File: src/rtl/wb_prefetch_if.sv
// Pipelined Wishbone read bus between the instruction prefetcher and the ROM slave.
// clk/rst are carried for the slave side only; the master never looks at them.
interface if_wb #(
  parameter int AW = 13,
  parameter int DW = 16
) (
  input logic clk,
  input logic rst
);
  logic          cyc;
  logic          stb;
  logic          we;
  logic [AW-1:0] adr;
  logic [DW/8-1:0] sel;
  logic [DW-1:0] dat_i;
  logic          ack;
  logic          stall;

  modport master (output cyc, stb, we, adr, sel, input dat_i, ack, stall);
  modport slave  (input clk, rst, cyc, stb, we, adr, sel, output dat_i, ack, stall);
endinterface

File: src/rtl/wb_prefetch.sv
// J1 instruction prefetcher: credit-limited pipelined Wishbone reads into a small {pc, word} FIFO.
// Redirect flushes the FIFO and drops every ack still owed for the abandoned stream.
module wb_prefetch #(
  parameter int            AW       = 13,
  parameter int            DEPTH    = 4,
  parameter logic [AW-1:0] RESET_PC = '0
) (
  input  logic          clk,
  input  logic          rst,
  input  logic          redirect,
  input  logic [AW-1:0] redirect_pc,
  output logic [15:0]   insn,
  output logic [AW-1:0] insn_pc,
  output logic          insn_valid,
  input  logic          insn_ready,
  if_wb.master          wb
);
  localparam int            PW     = $clog2(DEPTH);
  localparam int            CW     = PW + 1;
  localparam logic [CW:0]   C_LIM  = (CW+1)'(DEPTH);
  localparam logic [CW-1:0] C_FULL = CW'(DEPTH);

  logic [AW-1:0] r_fetch_pc;
  logic [AW-1:0] r_ack_pc;
  logic [CW-1:0] r_out;
  logic [CW-1:0] r_disc;
  logic [CW-1:0] r_count;
  logic [PW-1:0] r_rd;
  logic [PW-1:0] r_wr;
  logic [AW-1:0] r_pc_mem   [DEPTH];
  logic [15:0]   r_word_mem [DEPTH];

  logic [CW:0]   w_credit;
  logic          w_stb;
  logic          w_accept;
  logic          w_ack;
  logic          w_push;
  logic          w_pop;

  // Every FIFO slot is pre-reserved by a request, so the FIFO can never overflow.
  assign w_credit = {1'b0, r_count} + {1'b0, r_out};
  assign w_stb    = ~rst & ~redirect & (w_credit < C_LIM);
  assign w_accept = w_stb & ~wb.stall;
  // Acks with nothing outstanding belong to a bus cycle cut short by reset.
  assign w_ack    = wb.ack & (r_out != '0);
  assign w_push   = w_ack & (r_disc == '0) & ~redirect;
  assign w_pop    = insn_valid & insn_ready & ~redirect;

  assign wb.stb = w_stb;
  assign wb.cyc = w_stb | (r_out != '0);
  assign wb.adr = r_fetch_pc;
  assign wb.we  = 1'b0;
  assign wb.sel = '1;

  assign insn_valid = (r_count != '0);
  assign insn       = r_word_mem[r_rd];
  assign insn_pc    = r_pc_mem[r_rd];

  always_ff @(posedge clk or posedge rst) begin
    if (rst) begin
      r_fetch_pc <= RESET_PC;
      r_ack_pc   <= RESET_PC;
      r_out      <= '0;
      r_disc     <= '0;
    end else begin
      r_out <= r_out + CW'(w_accept) - CW'(w_ack);
      if (redirect) begin
        r_fetch_pc <= redirect_pc;
        r_ack_pc   <= redirect_pc;
        r_disc     <= r_out - CW'(w_ack);
      end else begin
        if (w_accept) r_fetch_pc <= r_fetch_pc + AW'(1);
        if (w_push) r_ack_pc <= r_ack_pc + AW'(1);
        if (w_ack && (r_disc != '0)) r_disc <= r_disc - CW'(1);
      end
    end
  end

  always_ff @(posedge clk or posedge rst) begin
    if (rst) begin
      r_rd    <= '0;
      r_wr    <= '0;
      r_count <= '0;
      for (int i = 0; i < DEPTH; i++) begin
        r_pc_mem[i]   <= '0;
        r_word_mem[i] <= '0;
      end
    end else if (redirect) begin
      r_rd    <= '0;
      r_wr    <= '0;
      r_count <= '0;
    end else begin
      if (w_push) begin
        r_pc_mem[r_wr]   <= r_ack_pc;
        r_word_mem[r_wr] <= wb.dat_i;
        r_wr             <= r_wr + PW'(1);
      end
      if (w_pop) r_rd <= r_rd + PW'(1);
      r_count <= r_count + CW'(w_push) - CW'(w_pop);
    end
  end

  a_no_overflow: assert property (@(posedge clk) disable iff (rst)
    !(w_push && !w_pop && (r_count == C_FULL)));

endmodule

File: src/flat_wrapper.sv
// flat-port wrapper written by rule: the top's interface ports become plain ports
module wb_prefetch_flat 
#(
  parameter int            AW       = 13,
  parameter int            DEPTH    = 4,
  parameter logic [AW-1:0] RESET_PC = '0
)
  (clk, rst, redirect, redirect_pc, insn, insn_pc, insn_valid, insn_ready, wb_cyc, wb_stb, wb_we, wb_adr, wb_sel, wb_dat_i, wb_ack, wb_stall);
  if_wb #(.AW(AW), .DW(16)) wb_i (.clk(clk), .rst(rst));
  input  logic clk;
  input  logic rst;
  input  logic redirect;
  input  logic [AW-1:0] redirect_pc;
  output logic [15:0] insn;
  output logic [AW-1:0] insn_pc;
  output logic insn_valid;
  input  logic insn_ready;
  output wire logic [$bits(wb_i.cyc)-1:0] wb_cyc;
  output wire logic [$bits(wb_i.stb)-1:0] wb_stb;
  output wire logic [$bits(wb_i.we)-1:0] wb_we;
  output wire logic [$bits(wb_i.adr)-1:0] wb_adr;
  output wire logic [$bits(wb_i.sel)-1:0] wb_sel;
  input wire logic [$bits(wb_i.dat_i)-1:0] wb_dat_i;
  input wire logic [$bits(wb_i.ack)-1:0] wb_ack;
  input wire logic [$bits(wb_i.stall)-1:0] wb_stall;
  assign wb_cyc = wb_i.cyc;
  assign wb_stb = wb_i.stb;
  assign wb_we = wb_i.we;
  assign wb_adr = wb_i.adr;
  assign wb_sel = wb_i.sel;
  assign wb_i.dat_i = wb_dat_i;
  assign wb_i.ack = wb_ack;
  assign wb_i.stall = wb_stall;
  wb_prefetch #(.AW(AW), .DEPTH(DEPTH), .RESET_PC(RESET_PC)) u_core (.clk(clk), .rst(rst), .redirect(redirect), .redirect_pc(redirect_pc), .insn(insn), .insn_pc(insn_pc), .insn_valid(insn_valid), .insn_ready(insn_ready), .wb(wb_i));
endmodule
File: config.mk
export PLATFORM = asap7
export DESIGN_NAME = wb_prefetch_flat
export DESIGN_NICKNAME = d
export VERILOG_FILES = /design/src/rtl/wb_prefetch_if.sv /design/src/rtl/wb_prefetch.sv /design/src/flat_wrapper.sv
export SDC_FILE = /design/constraint.sdc
export NUM_CORES = 1
export LEC_CHECK = 0
export ABC_AREA = 1
export BUFFER_PORTS_ARGS = -buffer_cell BUFx4_ASAP7_75t_R
export CAP_MARGIN = 20
export CORE_MARGIN = 1
export CORE_UTILIZATION = 45
export CORNER = WC
export CTS_CLUSTER_DIAMETER = 15
export DETAILED_ROUTE_END_ITERATION = 10
export GPL_ROUTABILITY_DRIVEN = 0
export PLACE_DENSITY = 0.7
export SYNTH_ARGS = -nofsm -noshare
export SYNTH_HDL_FRONTEND = slang
export SYNTH_SLANG_ARGS = --single-unit
File: constraint.sdc
# times in ps, capacitances in fF
create_clock -name clk -period 5620 [get_ports clk]
set_input_delay 1405 -clock clk [delete_from_list [all_inputs] [get_ports clk]]
set_output_delay 1405 -clock clk [all_outputs]
set_load 2 [all_outputs]
==> results of run 1 <==
## power breakdown
group | internal (mW) | switching [mW]
registers | 0.0329 | 0.00489
logic | 0.0213 | 0.0212
clock network | 0.0120 | 0.0110
total | 0.0662 | 0.0370
## cells by family after synthesis
family                     count (synthesis)  synth area share [%]
and+or+nand+nor                          262                 19.20
adders and majority gates                  1                0.1649
xor gates and xnor gates                  13                 1.684
AOI/OAI and AO/OA                        308                 25.67
buffers and inverters                    108                 5.748
other                                      2               0.07067
DFF                                      155                 47.47
## layer usage
| metal | routed length [um] | global-route usage [%] |
|---|---|---|
| M3 | 1163 | 17.14 |
| M6 | 0 | 0 |
| M7 | 0 | 0 |
| M2 | 891 | 19.58 |
| M5 | 43 | 1.952 |
| M4 | 208 | 2.353 |
## worst max-delay path, cell delays in order
cell	delay, ps
BUFx4	72
INVx4	67
AND4x1	42
NAND2x1	26
NOR2x2	31
OR3x1	47
BUFx4	43
## flip-flops by register name, summed over array words and instances, names as in the netlist
register,flops
u_core.r_word_mem,64
u_core.r_rd,2
u_core.r_pc_mem,52
u_core.r_disc,3
u_core.r_wr,2
u_core.r_count,3
u_core.r_out,3
u_core.wb.adr,13
u_core.r_ack_pc,13
## cells in the final DEF, fill, tap and decap left out, types with 3 or more instances in the layout
master / instances
AND2x2: 19
BUFx10: 17
OA211x2: 3
BUFx4: 80
NOR2x1: 29
AND3x1: 12
AO21x1: 142
AOI21x1: 17
INVx1: 45
BUFx2: 7
XOR2x2: 11
TIEHIx1: 157
INVx5: 4
NAND2x1: 183
NAND3x1: 5
OAI21x1: 137
OR3x1: 5
OA21x2: 7
INVx2: 5
BUFx3: 3
DFFASRHQNx1: 155
NOR3x1: 3
INVx4: 7
## final cells by class
| cell class | count | area (um^2) | area share (%) |
|---|---|---|---|
| clock inverter | 13 | 1.750 | 1.214 |
| sequential | 155 | 58.76 | 40.77 |
| tie | 158 | 6.911 | 4.795 |
| clock buffer | 19 | 3.747 | 2.600 |
| tap | 122 | 3.558 | 2.468 |
| timing repair buffer | 91 | 9.069 | 6.292 |
| inverter | 53 | 2.508 | 1.740 |
| multi-input combinational | 584 | 57.82 | 40.12 |
## worst max path at each step
stage                         from      to  slack, ps
final                     redirect  wb_cyc       2463
after global routing      redirect  wb_cyc       2454
after CTS                 redirect  wb_cyc       2473
after detailed placement  redirect  wb_cyc       2474
after global placement    redirect  wb_cyc       2474
after floorplan                rst  wb_cyc       1764
## per-stage QoR
stage / hold WS, ps / utilization (%)
after floorplan: 77.74 / -
after global placement: 80.47 / 50.94
after detailed placement: 81.04 / 50.94
after CTS: 80.83 / 52.96
after global routing: 82.31 / 52.96
final: 80.17 / 52.96
==> results.json, run 1 <==
{
  "status": "completed",
  "rsz0062_at_grt": "no",
  "finalSetupTns_ps": 0,
  "hold_start": "u_core.r_word_mem[14]",
  "fin_worst_skew_ps": 8.904,
  "power.total_mw": 0.1046,
  "synth_ff_type": "DFFASRHQNx1",
  "place_hpwl_um": 1537,
  "cts-root-buf": "BUFx4",
  "holdCritPathClass": "register to register",
  "fin_cells": 1195,
  "post-cts-setup-buffers": 0,
  "antennaDiodeCount": 0,
  "wl_per_cell_um": 1.931,
  "cts.clk_slew.worst_paths_ps": 25,
  "core_region_area_um2": 272.2,
  "tightest_slew_ps": 256.7,
  "syn_area_um2": 123.8,
  "ys_ff_latch": 155,
  "synthArstFlopShare_pct": 100.0,
  "worstSetupPathType": "input pin to output pin",
  "std_cell_rows": 61,
  "crit_fanout": 36,
  "startpoint_type": "input pin",
  "worst-endpoint-arrival_ps": 1752,
  "drv_cap": 0,
  "synth_cell_types": 32,
  "cts_tree": "done",
  "cts.path.max_buffers": 2,
  "die_w_um": 18.59,
  "synth_commonest_cells": "183 x NAND2x1, 155 x DFFASRHQNx1, 142 x AO21x1",
  "placed_area_um2": 138.6,
  "postLayoutCellArea_um2": 144.1,
  "vias": 8219,
  "drive_gt1_share_pct": 16.50,
  "dp_slack_ps": 2474,
  "r2r-end": "u_core.r_word_mem[24]",
  "dieArea_um2": 345.4,
  "ff2ff_path_depth": 8,
  "clkSinkCount": 155,
  "p_per_area_nw_per_um2": 725.8,
  "port-buffer-count": 79,
  "first_global_vias": 7552,
  "cts_hold_buffers": 0,
  "grt_pass1_wl_um": 3741,
  "slew_headroom_pct": 19.78,
  "drt.antenna.violating_nets": 0,
  "final_hold_viol_count": 0,
  "cp-end-kind": "output pin",
  "cts_made_buffers": 17,
  "grt_usage_pct": 8.367,
  "routed_wl_um": 2308,
  "yosysTopAreaCell": "DFFASRHQNx1",
  "synth_area_per_cell_um2": 0.1458,
  "synth.most_common_cell": "NAND2x1",
  "fin_crit_ps": 3157,
  "setup_viol_count_final": 0,
  "dp.cells": 1163,
  "ys_top_cells_by_area": "DFFASRHQNx1 47%, NAND2x1 13%, OAI21x1 13%",
  "worst_slack_ps": 2463,
  "fmax_mhz": 316.8,
  "ctsResizeCount": 0,
  "yosys_warnings": 1,
  "clock_latency_ps": 126,
  "p_leak_nw": 1360,
  "synthToLayoutAreaGrowth_pct": 16.43,
  "vdd_drop_max_v": 0.0003702,
  "cp.required_ps": 4215,
  "synth_top_area_share_pct": 47.47,
  "die_h_um": 18.59,
  "final.fill_count": 1453,
  "grt_max_degree": 75,
  "min_to": "u_core.r_word_mem[14]",
  "drc_errors": 0,
  "holdPathStages": 1,
  "r2r_slack_ps": 4957,
  "dr.pass1.iters": 2,
  "overflow": 0,
  "slew_violations": 0,
  "vias_per_cell": 6.878,
  "nNetsFinal": 1096,
  "post-route-period-util_pct": 56.17,
  "io_pins": 83,
  "drt-initial-drc-count": 208,
  "reg2reg_from": "u_core.r_out[1]",
  "cts_max_level": 4,
  "start_util_pct": 45.48,
  "yosysSeqAreaShare_pct": 47.47,
  "syn_inst": 849
}
(Power assumes the default switching activity.)
==> inputs of run 2 (changes only) <==
- ABC_AREA: 1 -> 0
- clock period: 5620 -> 2970 ps (I/O delays scaled with it)
==> run 2 against run 1 <==
  * Worst setup slack worse by 1200 ps
  * Cell count decreased by 3.6%
  * Largest cell class unchanged
  * Utilization fell by 0.15 points
  * Power grew 78%
  * Critical path type unchanged
  * Synthesized cell count fell by 3.1%
  * First-iteration DRC count decreased by 23%
  * Worst hold slack gained 1.5 ps
  * Global-route usage about the same
==> results.json, run 2 <==
{
  "status": "completed",
  "synth_ff_type": "DFFASRHQNx1",
  "synth_area_per_cell_um2": 0.1488,
  "overflow": 0,
  "synth.most_common_cell": "DFFASRHQNx1",
  "synthArstFlopShare_pct": 100.0,
  "hold-worst-slack_ps": 81.71,
  "worstSetupPathType": "input pin to output pin",
  "ff2ff_path_depth": 5,
  "cts_tree": "done",
  "post-route-period-util_pct": 58.69,
  "finalSetupTns_ps": 0,
  "die_h_um": 18.50,
  "final_hold_viol_count": 0,
  "multi_input_area_um2": 55.26,
  "nNetsFinal": 1056,
  "setup_viol_count_final": 0,
  "cts.path.max_buffers": 2,
  "cp-end-kind": "output pin",
  "cts.clk_slew.worst_paths_ps": 24,
  "clock_latency_ps": 127,
  "crit_slowest_cell": "BUFx4",
  "place_hpwl_um": 1477,
  "cts_hold_buffers": 0,
  "std_cell_rows": 60,
  "die_w_um": 18.50,
  "drv_cap": 0,
  "p_per_area_nw_per_um2": 1322,
  "crit_top_cell": "BUFx4",
  "power.total_mw": 0.1863,
  "cts_max_level": 4,
  "mostFrequentLayoutCells": "157 x TIEHIx1, 155 x DFFASRHQNx1, 103 x NAND2x1",
  "max_stage_delay_ps": 73,
  "final_common_cell": "TIEHIx1",
  "worst_path_dominant_cell_family": "buffers and inverters",
  "startpoint_type": "input pin",
  "reg2reg_from": "u_core.r_out[1]",
  "drt.antenna.violating_nets": 0,
  "syn_area_um2": 122.5,
  "syn_inst": 823,
  "cts_made_buffers": 17,
  "yosysTopAreaCell": "DFFASRHQNx1",
  "seq_area_um2": 58.76,
  "dr.pass1.iters": 3,
  "drc_errors": 0,
  "path_cells": "BUFx4 -> OR2x2 -> AO211x2 -> NAND2x1 -> BUFx4",
  "vias_per_cell": 6.981,
  "hold_start": "u_core.r_pc_mem[35]",
  "fin_crit_ps": 1743,
  "ys_top_cells_by_area": "DFFASRHQNx1 48%, NAND2x1 7.4%, OA21x2 6.5%",
  "fin_util_pct": 52.80,
  "synthToLayoutAreaGrowth_pct": 15.02,
  "wl_per_cell_um": 2.001,
  "worst-endpoint-arrival_ps": 1001,
  "r2r_slack_ps": 2244,
  "drive_gt1_share_pct": 34.50,
  "grt_pass1_wl_um": 3702,
  "core_region_area_um2": 266.8,
  "vdd_drop_max_v": 0.0006071,
  "first_global_vias": 7267,
  "io_pins": 83,
  "holdPathStages": 1,
  "clkSinkCount": 155,
  "start_util_pct": 45.91,
  "final.fill_count": 1380,
  "p_leak_nw": 1459,
  "fin_worst_skew_ps": 9.588,
  "antennaDiodeCount": 0,
  "cts-root-buf": "BUFx4",
  "cp_num_buf_inv": 2,
  "regMostFlops": "u_core.r_word_mem",
  "yosys_warnings": 1,
  "r2r-end": "u_core.r_word_mem[61]",
  "ctsResizeCount": 0,
  "fmax_mhz": 573.7,
  "crit_fanout": 36,
  "holdCritPathClass": "register to register",
  "slew_headroom_pct": 18.91,
  "tightest_slew_ps": 259.5,
  "cp.required_ps": 2228,
  "routed_wl_um": 2305,
  "min_to": "u_core.r_pc_mem[35]",
  "largestRegisters": "u_core.r_word_mem x64, u_core.r_pc_mem x52",
  "synth_cell_types": 35,
  "ys_ff_latch": 155,
  "port-buffer-count": 79,
  "rsz0062_at_grt": "no",
  "largest_reg_flops": 64,
  "slew_violations": 0,
  "synth_top_area_share_pct": 47.97,
  "grt_usage_pct": 8.327,
  "vias": 8042,
  "post-cts-setup-buffers": 0,
  "yosysSeqAreaShare_pct": 47.97,
  "grt_max_degree": 88,
  "synth_commonest_cells": "155 x DFFASRHQNx1, 103 x NAND2x1, 78 x OA21x2",
  "dieArea_um2": 342.2,
  "drt-initial-drc-count": 161
}
[run 2: cell count changes in the layout (fill, tap and decap cells not counted), moves of 28 or more]
cell     before  now
OAI21x1     137   46
AO21x1      142   56
NAND2x1     183  103
OA21x2        7   78
OR2x2         0   51
OA211x2       3   31
[run 2: kinds of logic (layout without fill, tap and decap cells)]
kind of cell    Yosys count  after routing  synth area share [%]
simple gates            260            260                 19.35
flops                   155            155                 47.97
fa+ha+maj                 1              1                0.1666
other cells               2            158               0.07142
buf+inv                 123            176                 6.844
xor+xnor                 21             21                 2.773
compound gates          261            261                 22.82
[run 2: power by group]
group	switching, mW	internal (mW)
Clock	0.0195	0.0221
Sequential	0.0104	0.0571
Combinational	0.0338	0.0420
Total	0.0636	0.121
[run 2: how the worst max path moves through the flow]
stage                         from      to  slack, ps  cells past startpoint
after global routing      redirect  wb_cyc       1217                      5
after global placement    redirect  wb_stb       1227                      5
after floorplan           redirect  wb_cyc       1323                      4
final                     redirect  wb_cyc       1227                      5
after CTS                 redirect  wb_stb       1224                      5
after detailed placement  redirect  wb_stb       1225                      5
[run 2: layer usage]
metal,track usage (%),up-vias,routed length [um]
M1,-,2964,-
M2,20.59,4581,916
M3,16.11,438,1120
M4,2.509,59,222
M5,1.779,0,46
M6,0,0,0
M7,0,-,0
[run 2: area by class of cell]
class	instances	area share, %
well taps	120	2.484
clock buffers	19	2.639
clock inverters	12	0.9314
repair buffers	90	6.364
multi-input cells	543	39.22
inverters	55	1.749
tie cells	158	4.905
flip-flops and latches	155	41.71
[run 2: per-stage QoR]
stage               cell area (um^2)  cells  worst slack (ps)
global placement               135.9   1121              1227
floorplan                      129.3    979              1323
CTS                            140.9   1152              1224
detailed placement             135.9   1121              1225
global route                   140.9   1152              1217
finish                         140.9   1152              1227
==> inputs of run 3 (changes only) <==
- clock period: 2970 -> 1770 ps (I/O delays scaled with it)
==> run 3 against run 2 <==
  * Clock skew is 0.59 ps lower
  * Combinational power up 67%
  * Sequential share of layout area down 0.23 points
  * Utilization up 0.30 points
  * Critical path type unchanged
  * Highest routed layer unchanged
==> results.json, run 3 (synthesis results as in run 2) <==
{
  "status": "completed",
  "multi_input_area_um2": 55.26,
  "post-cts-setup-buffers": 0,
  "power.total_mw": 0.3151,
  "ctsResizeCount": 0,
  "vias": 8050,
  "nNetsFinal": 1056,
  "startpoint_type": "input pin",
  "std_cell_rows": 60,
  "place_hpwl_um": 1498,
  "cts.path.max_buffers": 2,
  "cts.clk_slew.worst_paths_ps": 25,
  "finalSetupTns_ps": 0,
  "hold_start": "u_core.r_pc_mem[28]",
  "die_h_um": 18.50,
  "dieArea_um2": 342.2,
  "final_common_cell": "TIEHIx1",
  "grt_max_degree": 89,
  "p_per_area_nw_per_um2": 2224,
  "post-route-period-util_pct": 64.41,
  "seq_area_um2": 58.76,
  "final.fill_count": 1419,
  "slew_headroom_pct": 14.48,
  "wl_m4_um": 210,
  "cts_hold_buffers": 0,
  "drt-initial-drc-count": 189,
  "slew_violations": 0,
  "routed_wl_um": 2324,
  "clkSinkCount": 155,
  "crit_fanout": 36,
  "tightest_slew_ps": 273.7,
  "holdCritPathClass": "register to register",
  "overflow": 0,
  "worstSetupPathType": "input pin to output pin",
  "rsz0062_at_grt": "no",
  "p_leak_nw": 1467,
  "io_pins": 83,
  "vdd_drop_max_v": 0.0009077,
  "final_hold_viol_count": 0,
  "cts_max_level": 4,
  "worst-endpoint-arrival_ps": 698,
  "synthToLayoutAreaGrowth_pct": 15.66,
  "fmax_mhz": 877.2,
  "cts_made_buffers": 17,
  "drt.antenna.violating_nets": 0,
  "cp-end-kind": "output pin",
  "wl_m3_um": 1166,
  "drv_cap": 0,
  "core_region_area_um2": 266.8,
  "fin_worst_skew_ps": 8.997,
  "crit_start": "redirect",
  "grt_pass1_wl_um": 3783,
  "grt_usage_pct": 8.449,
  "die_w_um": 18.50,
  "first_global_vias": 7535,
  "cts_tree": "done",
  "largest_reg_flops": 64,
  "fin_crit_ps": 1140,
  "m2Wirelength_um": 898,
  "reg2reg_from": "u_core.r_out[1]",
  "mostFrequentLayoutCells": "157 x TIEHIx1, 155 x DFFASRHQNx1, 103 x NAND2x1",
  "antennaDiodeCount": 0,
  "largestRegisters": "u_core.r_word_mem x64, u_core.r_pc_mem x52",
  "vias_per_cell": 6.982,
  "start_util_pct": 45.91,
  "cts-root-buf": "BUFx4",
  "clock_latency_ps": 125,
  "cp.required_ps": 1328,
  "drc_errors": 0,
  "setup_viol_count_final": 0,
  "drive_gt1_share_pct": 34.56,
  "port-buffer-count": 79,
  "regMostFlops": "u_core.r_word_mem",
  "wl_per_cell_um": 2.016,
  "dr.pass1.iters": 4
}
[run 3: cell types whose count changed in the layout (fill, tap and decap cells not counted)]
cell,delta
INVx3,-3
INVx6,+4
BUFx3,-2
INVx8,+1
BUFx8,-2
CKINVDCx5p33,-1
BUFx2,+1
CKINVDCx6p67,+3
INVx5,-2
BUFx5,+1
BUFx10,+1
[run 3: per-layer routing]
| metal | vias to the layer above | part of all wire, % | global-route usage [%] |
|---|---|---|---|
| M5 | 0 | 2.1 | 1.979 |
| M4 | 57 | 9.0 | 2.247 |
| M6 | 0 | 0 | 0 |
| M1 | 2964 | - | - |
| M3 | 446 | 50 | 16.86 |
| M7 | - | 0 | 0 |
| M2 | 4583 | 39 | 20.38 |
[run 3: worst paths after layout]
kind                                         end  slack [ps]  cells after the start
min                          u_core.r_pc_mem[28]          82                      1
max reg2reg                u_core.r_word_mem[61]        1003                      5
max                                       wb_cyc         630                      5
max in group asynchronous   u_core.r_word_mem[8]        1183                      3
min reg2reg                  u_core.r_pc_mem[28]          82                      1
min in group asynchronous        u_core.r_out[1]         354                      2
[run 3: report_power, final]
part,internal (mW),leakage [nW],switching (mW)
clock network,0.0376,102,0.0361
registers,0.0958,393,0.0173
logic,0.0705,972,0.0564
total,0.204,1470,0.110
[run 3: area by class of cell]
cell class	count	share of cell area (%)
multi-input combinational	543	39.00
sequential	155	41.47
clock inverter	14	1.575
inverter	55	1.739
tap	120	2.470
tie	158	4.878
timing repair buffer	90	6.339
clock buffer	18	2.521
[run 3: through the flow]
stage / setup slack [ps] / utilization [%] / cells / hold slack (ps) / cell area (um^2)
after floorplan: 585.4 / - / 979 / 78.86 / 129.3
after global placement: 626.3 / 50.92 / 1121 / 82.42 / 135.9
after detailed placement: 625.5 / 50.92 / 1121 / 83.15 / 135.9
after CTS: 624.5 / 53.10 / 1153 / 82.84 / 141.7
after global routing: 591.2 / 53.10 / 1153 / 84.51 / 141.7
final: 630.0 / 53.10 / 1153 / 82.43 / 141.7
[run 3: worst max-delay path, cell delays in order]
cell and delay [ps]:
BUFx4 73, OR2x2 58, AO211x2 57, NAND2x1 20, BUFx4 44
